--- config.mk ---
export PLATFORM = asap7
export DESIGN_NAME = ssd_state_seq_flat
export DESIGN_NICKNAME = d
export VERILOG_FILES = /design/src/rtl/ssd_seq_pkg.sv /design/src/rtl/ssd_state_seq_if.sv /design/src/rtl/prio_enc9.sv /design/src/rtl/ssd_state_seq.sv /design/src/flat_wrapper.sv
export SDC_FILE = /design/constraint.sdc
export NUM_CORES = 1
export LEC_CHECK = 0
export BUFFER_PORTS_ARGS = -buffer_cell BUFx2_ASAP7_75t_R
export CORE_MARGIN = 1
export CORE_UTILIZATION = 65
export CORNER = BC
export CTS_BUF_LIST = BUFx4_ASAP7_75t_R BUFx8_ASAP7_75t_R
export CTS_CLUSTER_SIZE = 24
export DETAILED_ROUTE_END_ITERATION = 10
export PLACE_DENSITY = 0.95
export SLEW_MARGIN = 20
export SYNTH_ARGS = -nofsm -noshare
export SYNTH_HDL_FRONTEND = slang
export SYNTH_SLANG_ARGS = --single-unit
--- constraint.sdc ---
# times in ps, capacitances in fF
create_clock -name clkus -period 560 [get_ports clkus]
set_input_delay 56 -clock clkus [delete_from_list [all_inputs] [get_ports clkus]]
set_output_delay 56 -clock clkus [all_outputs]
set_load 3 [all_outputs]
--- src/rtl/ssd_seq_pkg.sv ---
// Shared types and constants for the SSD state-code sequencer.
// Code 0 means idle; event index i is shown as code i+1.
package ssd_seq_pkg;

    localparam int STATE_W = 4;
    localparam int NUM_EVT = 9;
    localparam logic [STATE_W-1:0] ST_IDLE = 4'd0;

    typedef enum logic {
        IDLE = 1'b0,
        SHOW = 1'b1
    } fsm_t;

    function automatic logic [STATE_W-1:0] code_of(input logic [STATE_W-1:0] idx);
        return idx + 4'd1;
    endfunction

endpackage

--- src/rtl/ssd_state_seq_if.sv ---
// Bundle between the core-side event source and the sequencer.
// The sequencer uses the slave view; the event source uses the master view.
interface ssd_state_seq_if;
    import ssd_seq_pkg::*;

    logic [NUM_EVT-1:0] evt;
    logic               clr;
    logic [STATE_W-1:0] state;
    logic               busy;
    logic [NUM_EVT-1:0] pending;
    logic               overrun;

    modport master (
        output evt,
        output clr,
        input  state,
        input  busy,
        input  pending,
        input  overrun
    );

    modport slave (
        input  evt,
        input  clr,
        output state,
        output busy,
        output pending,
        output overrun
    );

endinterface

--- src/rtl/prio_enc9.sv ---
// Highest-set-bit encoder for a 9-bit request vector.
// idx is only meaningful while valid is high.
module prio_enc9
    import ssd_seq_pkg::*;
(
    input  logic [NUM_EVT-1:0] vec,
    output logic               valid,
    output logic [STATE_W-1:0] idx
);

    always_comb begin
        idx = '0;
        for (int i = 0; i < NUM_EVT; i++) begin
            if (vec[i]) begin
                idx = STATE_W'(i);
            end
        end
        valid = |vec;
    end

endmodule

--- src/rtl/ssd_state_seq.sv ---
// Queues edge-detected event requests and shows each as a state code for
// at least HOLD_US cycles, with optional preemption by masked events.
module ssd_state_seq
    import ssd_seq_pkg::*;
#(
    parameter int                 HOLD_US      = 1000000,
    parameter logic [NUM_EVT-1:0] PREEMPT_MASK = 9'b100000000,
    parameter int                 CNT_W        = 20
) (
    input  logic          clkus,
    input  logic          rst_n,
    ssd_state_seq_if.slave bus
);

    localparam logic [CNT_W-1:0] HOLD_LOAD = CNT_W'(HOLD_US - 1);

    logic [NUM_EVT-1:0] evt_q;
    logic [NUM_EVT-1:0] rise;
    logic [NUM_EVT-1:0] take;
    fsm_t               fsm;
    logic [CNT_W-1:0]   cnt;

    logic               win_vld;
    logic [STATE_W-1:0] win_idx;
    logic               pre_vld;
    logic [STATE_W-1:0] pre_idx;
    logic               load;
    logic [STATE_W-1:0] load_idx;

    function automatic logic [CNT_W-1:0] dec_sat(input logic [CNT_W-1:0] v);
        return (v == '0) ? v : v - 1'b1;
    endfunction

    prio_enc9 u_win (
        .vec   (bus.pending),
        .valid (win_vld),
        .idx   (win_idx)
    );

    prio_enc9 u_pre (
        .vec   (bus.pending & PREEMPT_MASK),
        .valid (pre_vld),
        .idx   (pre_idx)
    );

    assign rise = bus.evt & ~evt_q;

    always_comb begin
        load     = 1'b0;
        load_idx = win_idx;
        unique case (fsm)
            IDLE: load = win_vld;
            SHOW: begin
                if (cnt == '0) begin
                    load = win_vld;
                end else if (pre_vld && (code_of(pre_idx) > bus.state)) begin
                    load     = 1'b1;
                    load_idx = pre_idx;
                end
            end
            default: load = 1'b0;
        endcase
        take = load ? (NUM_EVT'(1) << load_idx) : '0;
    end

    // A fresh edge on the bit being consumed re-queues it without an overrun.
    always_ff @(posedge clkus or negedge rst_n) begin
        if (!rst_n) begin
            evt_q       <= '0;
            bus.pending <= '0;
            bus.overrun <= 1'b0;
        end else begin
            evt_q <= bus.evt;
            if (bus.clr) begin
                bus.pending <= '0;
                bus.overrun <= 1'b0;
            end else begin
                bus.pending <= (bus.pending & ~take) | rise;
                bus.overrun <= |(rise & bus.pending & ~take);
            end
        end
    end

    always_ff @(posedge clkus or negedge rst_n) begin
        if (!rst_n) begin
            fsm       <= IDLE;
            bus.state <= ST_IDLE;
            bus.busy  <= 1'b0;
            cnt       <= '0;
        end else if (bus.clr) begin
            fsm       <= IDLE;
            bus.state <= ST_IDLE;
            bus.busy  <= 1'b0;
            cnt       <= '0;
        end else if (load) begin
            fsm       <= SHOW;
            bus.state <= code_of(load_idx);
            bus.busy  <= 1'b1;
            cnt       <= HOLD_LOAD;
        end else begin
            unique case (fsm)
                IDLE: begin
                    bus.state <= ST_IDLE;
                    bus.busy  <= 1'b0;
                end
                SHOW: begin
                    if (cnt == '0) begin
                        fsm       <= IDLE;
                        bus.state <= ST_IDLE;
                        bus.busy  <= 1'b0;
                    end else begin
                        cnt <= dec_sat(cnt);
                    end
                end
                default: fsm <= IDLE;
            endcase
        end
    end

endmodule

--- src/flat_wrapper.sv ---
// flat-port wrapper written by rule: the top's interface ports become plain ports
module ssd_state_seq_flat import ssd_seq_pkg::*;
#(
    parameter int                 HOLD_US      = 1000000,
    parameter logic [NUM_EVT-1:0] PREEMPT_MASK = 9'b100000000,
    parameter int                 CNT_W        = 20
)
  (clkus, rst_n, bus_evt, bus_clr, bus_state, bus_busy, bus_pending, bus_overrun);
  ssd_state_seq_if bus_i ();
  input  logic clkus;
  input  logic rst_n;
  input wire logic [$bits(bus_i.evt)-1:0] bus_evt;
  input wire logic [$bits(bus_i.clr)-1:0] bus_clr;
  output wire logic [$bits(bus_i.state)-1:0] bus_state;
  output wire logic [$bits(bus_i.busy)-1:0] bus_busy;
  output wire logic [$bits(bus_i.pending)-1:0] bus_pending;
  output wire logic [$bits(bus_i.overrun)-1:0] bus_overrun;
  assign bus_i.evt = bus_evt;
  assign bus_i.clr = bus_clr;
  assign bus_state = bus_i.state;
  assign bus_busy = bus_i.busy;
  assign bus_pending = bus_i.pending;
  assign bus_overrun = bus_i.overrun;
  ssd_state_seq #(.HOLD_US(HOLD_US), .PREEMPT_MASK(PREEMPT_MASK), .CNT_W(CNT_W)) u_core (.clkus(clkus), .rst_n(rst_n), .bus(bus_i));
endmodule
# Yosys cells after proc, flatten, opt, wreduce, memory -nomap -nowiden
# Index checks and enable logic that the tools add are counted.
# word_totals
regBits	45
latch_bits	0
ramBits	0
mem_bits_ro	0
in_bits	12
out_inout_bits	15
n_memories	0
# classes
add_sub_neg	3
n_mul	0
div	0
magnitude_cmp	1
n_eq_ne	2
shift	1
mux	34
bitwise	8
n_reduce_logical	6
# op_table
cell	n
20-bit two-way mux	4
4-bit two-way mux	14
9-bit bitwise AND	4
20-bit logical NOT	1
20-bit by 1-bit subtractor with 20-bit output (second input constant)	1
9-bit two-way mux	2
9-bit NOT	2
9-bit OR reduction	2
1-bit two-way mux	11
9-bit bitwise OR	1
1-bit by 4-bit left shift with 9-bit output (first input constant)	1
4-bit by 1-bit adder with 4-bit output (second input constant)	2
4-bit case mux with 2 select lines	1
4-bit greater-than comparator	1
4-bit != test (second input constant)	1
1-bit case mux with 2 select lines	2
3-bit by 2-bit != test with 1-bit output (second input constant)	1
3-bit nonzero test	1
2-bit AND reduction	1
1-bit logical AND	1
1-bit NOT	1

# Longest topological paths before layout
# Gate-level depths: netlist of run 1.
# logic_depth
ltp_word	17
ltp_mapped	9

# Modules after synthesis
# Synthesis of run 1 repeated with hierarchy kept, for this count alone.
# unflattened
cells_unflattened	306
hier_area_um2	43.055
# by_module_without_submodules
mod	instances	cells_each	area_each_um2	seq_area_each_um2
ssd_state_seq	1	272	40.139	17.059
prio_enc9	2	17	1.458	0.000

# Worst setup path before layout of run 1
# No wires, ideal clock.
# synth_timing
path_type	reg2reg
start	register u_core.cnt[0]
end	register u_core.bus.state[2] (netlist name)
setup_time_ps	15.4
arrival_time_ps	217.0
required_time_ps	544.6
path_slack_ps	327.6
stages_incl_launch_ff	8
n_path_buf	0
period_less_slack_ps	232.4
cell_sequence	DFFASRHQNx1 AND5x2 AND2x4 AO31x2 AND2x2 OR3x1 OR4x1 OAI21x1
# synth_between
elab_chain_cells	6
# synth_rtl
element	line	source
start: declaration	ssd_state_seq.sv:21	logic [CNT_W-1:0] cnt;
start signal: assignment	ssd_state_seq.sv:112	cnt <= dec_sat(cnt);
20-bit logical NOT *	ssd_state_seq.sv:54, ssd_state_seq.sv:107	
4-bit two-way mux	ssd_state_seq.sv:54	if (cnt == '0) begin
4-bit two-way mux	ssd_state_seq.sv:51	unique case (fsm)
4-bit by 1-bit adder with 4-bit output	ssd_seq_pkg.sv:15	return idx + 4'd1;
4-bit two-way mux	ssd_state_seq.sv:95	end else if (load) begin
4-bit two-way mux	ssd_state_seq.sv:90	end else if (bus.clr) begin
# Mark *: on every way between the ends. The rest lies on a longest branch, timed or not.
# A chain may end at the register's enable or synchronous reset.

# Final worst setup path of run 1
# layout_timing
start	register u_core.cnt[0]
end	register u_core.bus.state[2] (netlist name)
# layout_between
elab_chain_cells	6
# layout_rtl
element	line
20-bit logical NOT *	ssd_state_seq.sv:54, ssd_state_seq.sv:107
4-bit two-way mux	ssd_state_seq.sv:54
4-bit two-way mux	ssd_state_seq.sv:51
4-bit by 1-bit adder with 4-bit output	ssd_seq_pkg.sv:15
4-bit two-way mux	ssd_state_seq.sv:95
4-bit two-way mux	ssd_state_seq.sv:90
# Marked as above.

==> impl_metrics.py, run 1 <==
metrics = {
    "outcome": {
        "status": "finished clean",
    },
    "critical_path": {
        "cp_max_fo": 11,
        "cp.depth": 7,
        "crit_chain": "AND5x2, AND2x4, AO31x2, AOI21x1, OR3x1, OR4x1, OAI21x1",
        "crit_end": "u_core.bus.state[2]$_DFFE_PN0P_",
        "worst_path_largest_cell_delay_ps": 58,
        "rr_startpoint": "u_core.cnt[0]$_DFFE_PN0P_",
        "critPathArrivalTime_ps": 284,
        "startpoint_type": "flop",
        "r2r_end": "u_core.bus.state[2]$_DFFE_PN0P_",
        "r2r_slack_ps": 306,
        "cp_top_family": "simple AND/OR/NAND/NOR gates",
        "critPathKind": "reg2reg",
        "ff2ff_path_depth": 7,
        "startpoint": "u_core.cnt[0]$_DFFE_PN0P_",
        "critPathRequiredTime_ps": 589,
        "cp_num_buf_inv": 0,
        "crit_path_end_kind": "flop",
        "slowest_stage": "DFFASRHQNx1",
    },
    "clocking": {
        "cts_inserted_buffers": 5,
        "cts_resized": 0,
        "insertion_delay_ps": 43,
        "cts.clk_slew.worst_paths_ps": 19,
        "cts_root_buf": "BUFx4",
        "cts.path.max_buffers": 2,
        "clock_sinks": 45,
        "postCtsHoldBufs": 0,
        "cts_max_level": 2,
        "cts_tree": "built",
        "cts_setup_buffers": 0,
    },
    "floorplan": {
        "dieWidth_um": 9.48,
        "core-area_um2": 54.3,
        "boundaryPins": 27,
        "start_util_pct": 67.0,
        "dieArea_um2": 89.9,
        "die_h_um": 9.48,
        "rows": 27,
    },
    "cells_and_area": {
        "final_core_util_pct": 77.3,
        "area_growth_pct": 15.4,
        "multi_input_area_um2": 17.6,
        "diodes": 0,
        "fin_nets": 323,
        "num-fill-cells": 273,
        "drive_above_1_share_pct": 29.2,
        "layout.area.seq_um2": 17.1,
        "final_cell_mix": "DFFASRHQNx1 (45), TIEHIx1 (45), INVx1 (26), BUFx2 (26), AO21x1 (22)",
    },
    "drt": {
        "dr_wl_m3_um": 282,
        "m4_length_um": 73,
        "routedLengthm2_um": 217,
        "drt_iter0_markers": 90,
        "ant_nets": 0,
        "via_per_inst": 6.77,
        "route.detailed.drc": 0,
        "wirelength_um": 594,
        "wl_per_cell_um": 1.62,
        "vias": 2479,
        "first_pass_iters": 4,
    },
    "grt": {
        "grt_pass1_vias": 2259,
        "grt.m3_usage_pct": 16.7,
        "grt_max_degree": 46,
        "grt_first_pass_wirelength_mm": 1.01,
        "grt_overflow": 0,
        "grt_usage_pct": 8.77,
        "busiest_layer": "M2",
        "grtUsagem2_pct": 20.9,
        "grtUsagem4_pct": 2.85,
    },
    "sta": {
        "finClkSkew_ps": 2.99,
        "hold_slack_ps": 11.1,
        "period_needed_ps": 254,
        "drv_slew": 0,
        "tns_ps": 0,
        "period_share_pct": 45.4,
        "worstMarginPinSlew_ps": 158,
        "slew_headroom_pct": 50.5,
        "setup_viol": 0,
        "finalHoldViolCount": 0,
        "fmax_ghz": 3.93,
        "rsz0062_at_grt": "no",
    },
    "hold_path": {
        "hold_path_class": "in2reg",
        "whs_path_depth": 1,
    },
    "place": {
        "io_buffers": 26,
        "dpl.hpwl_um": 453,
        "routabilityCongestion": 0.554,
    },
    "logic_synthesis": {
        "yosysWarnings": 1,
        "ys_seq_area_share_pct": 46.9,
        "syn-cell-area_um2": 36.4,
        "netlist_instances": 241,
        "synth-seq-cells": 45,
        "avgSynthCellArea_um2": 0.151,
        "synth_cell_type_count": 32,
    },
    "pwr": {
        "p_per_area_nw_per_um2": 5910,
        "irDropWorstVdd_v": 0.00155,
        "p_total_mw": 0.248,
        "leakagePower_nw": 18.6,
    },
    "job": {
        "cap_violations": 0,
    },
}
-- cell families after synthesis --
| family | Yosys count | share of synthesized area, % |
|---|---|---|
| flops | 45 | 46.9 |
| compound gates | 69 | 23.5 |
| simple gates | 87 | 22.6 |
| other cells | 1 | 0.120 |
| buf+inv | 34 | 4.69 |
| xor+xnor | 5 | 2.20 |
-- power breakdown --
| part | internal (mW) | leakage [nW] | total (mW) | switching, mW |
|---|---|---|---|---|
| logic | 0.0322 | 13.1 | 0.0757 | 0.0434 |
| clock network | 0.0268 | 0.522 | 0.0647 | 0.0378 |
| registers | 0.0968 | 4.96 | 0.108 | 0.0110 |
| total | 0.156 | 18.6 | 0.248 | 0.0923 |
-- per-layer routing --
layer,share of wire (%),up-vias
M1,-,928
M2,37,1348
M3,47,181
M4,12,22
M5,3.4,0
M6,0,0
M7,0,-
-- synth_stat cells (all sizes together) --
cell       instances  area, um^2
AOI21             14        1.63
AO33               2       0.292
OR2                6       0.525
AOI211             6        1.05
AND5               4       0.642
AOI221             2       0.408
OAI21              5       0.583
XNOR2              4       0.642
AND2              19        1.72
NAND2             18        1.57
OA211              3       0.350
BUF                7       0.510
OR3                6       0.583
AO21              22        1.92
OA21               9       0.919
XOR2               1       0.160
AND3              12        1.05
DFFASRHQN         45        17.1
OR4                1       0.102
INV               27        1.20
NOR2              11       0.962
AO211              2       0.467
AO31               3       0.700
OA31               1       0.219
AND4              10        1.06
TIEHI              1      0.0437
-- cell type report --
type / count / share of cell area, %
clock inverter: 2 / 0.278
clock buffer: 6 / 1.46
multi-input combinational: 161 / 41.8
tie: 45 / 4.69
tap: 54 / 3.75
inverter: 27 / 2.85
timing repair buffer: 26 / 4.51
sequential: 45 / 40.6
-- stage by stage --
stage	std cells	setup slack, ps	area, um^2
final	366	306	42.0
after global routing	366	301	42.0
after CTS	366	306	42.0
after detailed placement	358	309	41.3
after global placement	358	312	41.3
after floorplan	285	328	38.3
-- state kept, by name, summed over array words and instances (netlist names) --
register and cells:
u_core.bus.state 4, u_core.fsm 1, u_core.cnt 20, u_core.bus.overrun 1, u_core.bus.busy 1, u_core.bus.pending 9, u_core.evt_q 9
-- how the worst min path moves through the flow --
stage                                              to                         from  slack, ps
after detailed placement  u_core.bus.busy$_DFFE_PN0P_  u_core.bus.busy$_DFFE_PN0P_         41
after floorplan           u_core.bus.busy$_DFFE_PN0P_  u_core.bus.busy$_DFFE_PN0P_         37
after CTS                   u_core.evt_q[4]$_DFF_PN0_                   bus_evt[4]         11
final                       u_core.evt_q[4]$_DFF_PN0_                   bus_evt[4]         11
after global routing        u_core.evt_q[4]$_DFF_PN0_                   bus_evt[4]          9
after global placement    u_core.bus.busy$_DFFE_PN0P_  u_core.bus.busy$_DFFE_PN0P_         40
No activity file was read; power rests on OpenSTA's default activity.
==> run 2: changes to the inputs <==
--- a/config.mk
+++ b/config.mk
@@ -7,12 +7,12 @@
 export LEC_CHECK = 0
 export BUFFER_PORTS_ARGS = -buffer_cell BUFx2_ASAP7_75t_R
 export CORE_MARGIN = 1
-export CORE_UTILIZATION = 65
+export CORE_UTILIZATION = 55
 export CORNER = BC
 export CTS_BUF_LIST = BUFx4_ASAP7_75t_R BUFx8_ASAP7_75t_R
 export CTS_CLUSTER_SIZE = 24
 export DETAILED_ROUTE_END_ITERATION = 10
-export PLACE_DENSITY = 0.95
+export PLACE_DENSITY = 0.9
 export SLEW_MARGIN = 20
 export SYNTH_ARGS = -nofsm -noshare
 export SYNTH_HDL_FRONTEND = slang
==> constraint.sdc (replaced) <==
# times in ps, capacitances in fF
create_clock -name clkus -period 210 [get_ports clkus]
set_input_delay 21 -clock clkus [delete_from_list [all_inputs] [get_ports clkus]]
set_output_delay 21 -clock clkus [all_outputs]
set_load 3 [all_outputs]
==> run 2 against run 1 <==
  * Sequential power increased to 2.5 times the previous value
  * The flow now finishes with violations (negative setup slack)
  * First-iteration DRC count decreased by 41%
  * Global-route usage grew 0.34 points
  * Largest cell class unchanged
  * Highest routed layer unchanged
  * Combinational power rose to 3.6 times the previous value
  * Hold slack got worse by 10 ps
==> impl_metrics.py, run 2 (synthesized netlist as in run 1, its figures left out) <==
metrics = {
    "pwr": {
        "p_seq_share_pct": 37.0,
        "p_comb_share_pct": 36.9,
        "p_clk_share_pct": 26.1,
        "irDropWorstVdd_v": 0.00584,
        "leakagePower_nw": 24.4,
        "p_per_area_nw_per_um2": 15400,
        "internal_power_mw": 0.471,
        "netSwitchingPower_mw": 0.272,
        "p_total_mw": 0.743,
        "p_sw_share_pct": 36.6,
    },
    "drt": {
        "drt_iter0_markers": 53,
        "via_per_inst": 6.41,
        "vias": 2795,
        "route.detailed.drc": 0,
        "wl_per_cell_um": 1.65,
        "wirelength_um": 719,
        "first_pass_iters": 4,
        "ant_nets": 0,
    },
    "place": {
        "io_buffers": 26,
        "place_ws_ps": -1.24,
        "dpl.cell_count": 402,
        "dpl.hpwl_um": 515,
        "placed_area_um2": 45.3,
        "routabilityCongestion": 0.529,
    },
    "outcome": {
        "status": "finished with violations",
        "failed_checks": "negative setup slack",
    },
    "cells_and_area": {
        "top_regs": "u_core.cnt (20), u_core.bus.pending (9), u_core.evt_q (9)",
        "final_cell_area_um2": 48.3,
        "final_common_cell": "BUFx2",
        "layout.cells.non_filler": 436,
        "drive_above_1_share_pct": 42.6,
        "area_growth_pct": 32.8,
        "diodes": 0,
        "final_core_util_pct": 76.2,
        "fin_nets": 389,
        "largest_reg_flops": 20,
        "top_register": "u_core.cnt",
        "final_cell_mix": "BUFx2 (49), DFFASRHQNx1 (45), TIEHIx1 (45)",
    },
    "clocking": {
        "cts_inserted_buffers": 5,
        "cts_root_buf": "BUFx4",
        "cts.clk_slew.worst_paths_ps": 21,
        "insertion_delay_ps": 44,
        "cts.path.max_buffers": 2,
        "cts_max_level": 2,
        "clock_sinks": 45,
        "cts_tree": "built",
    },
    "floorplan": {
        "dieWidth_um": 10.1,
        "dieArea_um2": 103,
        "rows": 29,
        "die_h_um": 10.1,
        "start_util_pct": 57.4,
        "boundaryPins": 27,
        "core-area_um2": 63.4,
    },
    "critical_path": {
        "crit_chain": "AND5x2, AND2x4, AO31x2, AND4x2, AO211x2, AND4x1, AOI21x1",
        "worst_path_largest_cell_delay_ps": 47,
        "critPathKind": "reg2reg",
        "cp_max_fo": 5,
        "cp_num_buf_inv": 0,
        "crit_path_end_kind": "flop",
        "critPathArrivalTime_ps": 250,
        "r2r_slack_ps": -3,
        "startpoint_type": "flop",
        "critPathRequiredTime_ps": 247,
        "slowest_stage": "DFFASRHQNx1",
        "cp_top_family": "simple AND/OR/NAND/NOR gates",
    },
    "sta": {
        "period_share_pct": 101,
        "finClkSkew_ps": 3.61,
        "hold_slack_ps": 1.07,
        "setup_viol": 8,
        "rsz0062_at_grt": "yes",
        "fmax_ghz": 4.70,
        "worstMarginPinSlew_ps": 143,
        "period_needed_ps": 213,
        "setup_slack_ps": -2.82,
        "finalHoldViolCount": 0,
        "slew_headroom_pct": 55.5,
        "drv_slew": 0,
        "tns_ps": -10.1,
    },
    "job": {
        "cap_violations": 0,
    },
    "grt": {
        "grt_overflow": 0,
        "grt_pass1_vias": 2586,
        "grt_usage_pct": 9.10,
        "grt_first_pass_wirelength_mm": 1.18,
        "grt_max_degree": 46,
    },
    "hold_path": {
        "hold_path_class": "in2reg",
    },
}
## run 2: cell types whose count changed in the layout (fill, tap and decap cells not counted), sizes merged
cell	change
BUF	+66
## run 2: worst reg2reg max path, stage by stage (launching register included)
cell	delay (ps)
DFFASRHQNx1	47
AND5x2	35
AND2x4	19
AO31x2	23
AND4x2	32
AO211x2	21
AND4x1	23
AOI21x1	8
## run 2: layout make-up
type                            instances  area [um^2]
Clock buffer                            6        0.685
Clock inverter                          2        0.160
Fill cell                             262         15.1
Inverter                               27         1.20
Multi-Input combinational cell        161         18.0
Sequential cell                        45         17.1
Tap cell                               58         1.69
Tie cell                               45         1.97
Timing Repair Buffer                   92         7.54
## run 2: layer usage
metal | up-vias | routed length (um) | share of wire (%) | GRT usage [%]
M1 | 1060 | - | - | -
M2 | 1516 | 256 | 36 | 21.0
M3 | 201 | 361 | 50 | 18.6
M4 | 18 | 78 | 11 | 2.03
M5 | 0 | 21 | 2.9 | 2.83
M6 | 0 | 0 | 0 | 0
M7 | - | 0 | 0 | 0
## run 2: timing repair
item,CTS,global route
hold buffers,21,2
pin swaps,6,7
setup buffers,2,1
gates resized for setup,2,1
endpoints found under the setup margin,7,17
hold endpoints to repair,16,2
gates cloned,0,0
## run 2: path summary, 6_finish.rpt
path | start | end | cells after the start
max in group asynchronous | rst_n | u_core.cnt[8]$_DFFE_PN0P_ | 1
hold reg to reg | u_core.bus.busy$_DFFE_PN0P_ | u_core.bus.busy$_DFFE_PN0P_ | 1
setup reg to reg | u_core.cnt[0]$_DFFE_PN0P_ | u_core.bus.overrun$_DFF_PN0_ | 7
min in group asynchronous | rst_n | u_core.evt_q[5]$_DFF_PN0_ | 1
hold / removal | bus_evt[2] | u_core.evt_q[2]$_DFF_PN0_ | 3
setup / recovery | u_core.cnt[0]$_DFFE_PN0P_ | u_core.bus.overrun$_DFF_PN0_ | 7
## run 2: power groups by stage
stage / combinational, mW / clock, mW / sequential, mW
3_3_place_gp: 0.253 / 0 / 0.281
3_5_place_dp: 0.256 / 0 / 0.282
5_1_grt: 0.284 / 0.202 / 0.276
2_1_floorplan: 0.171 / 0 / 0.289
6_report: 0.274 / 0.194 / 0.275
4_1_cts: 0.269 / 0.194 / 0.275
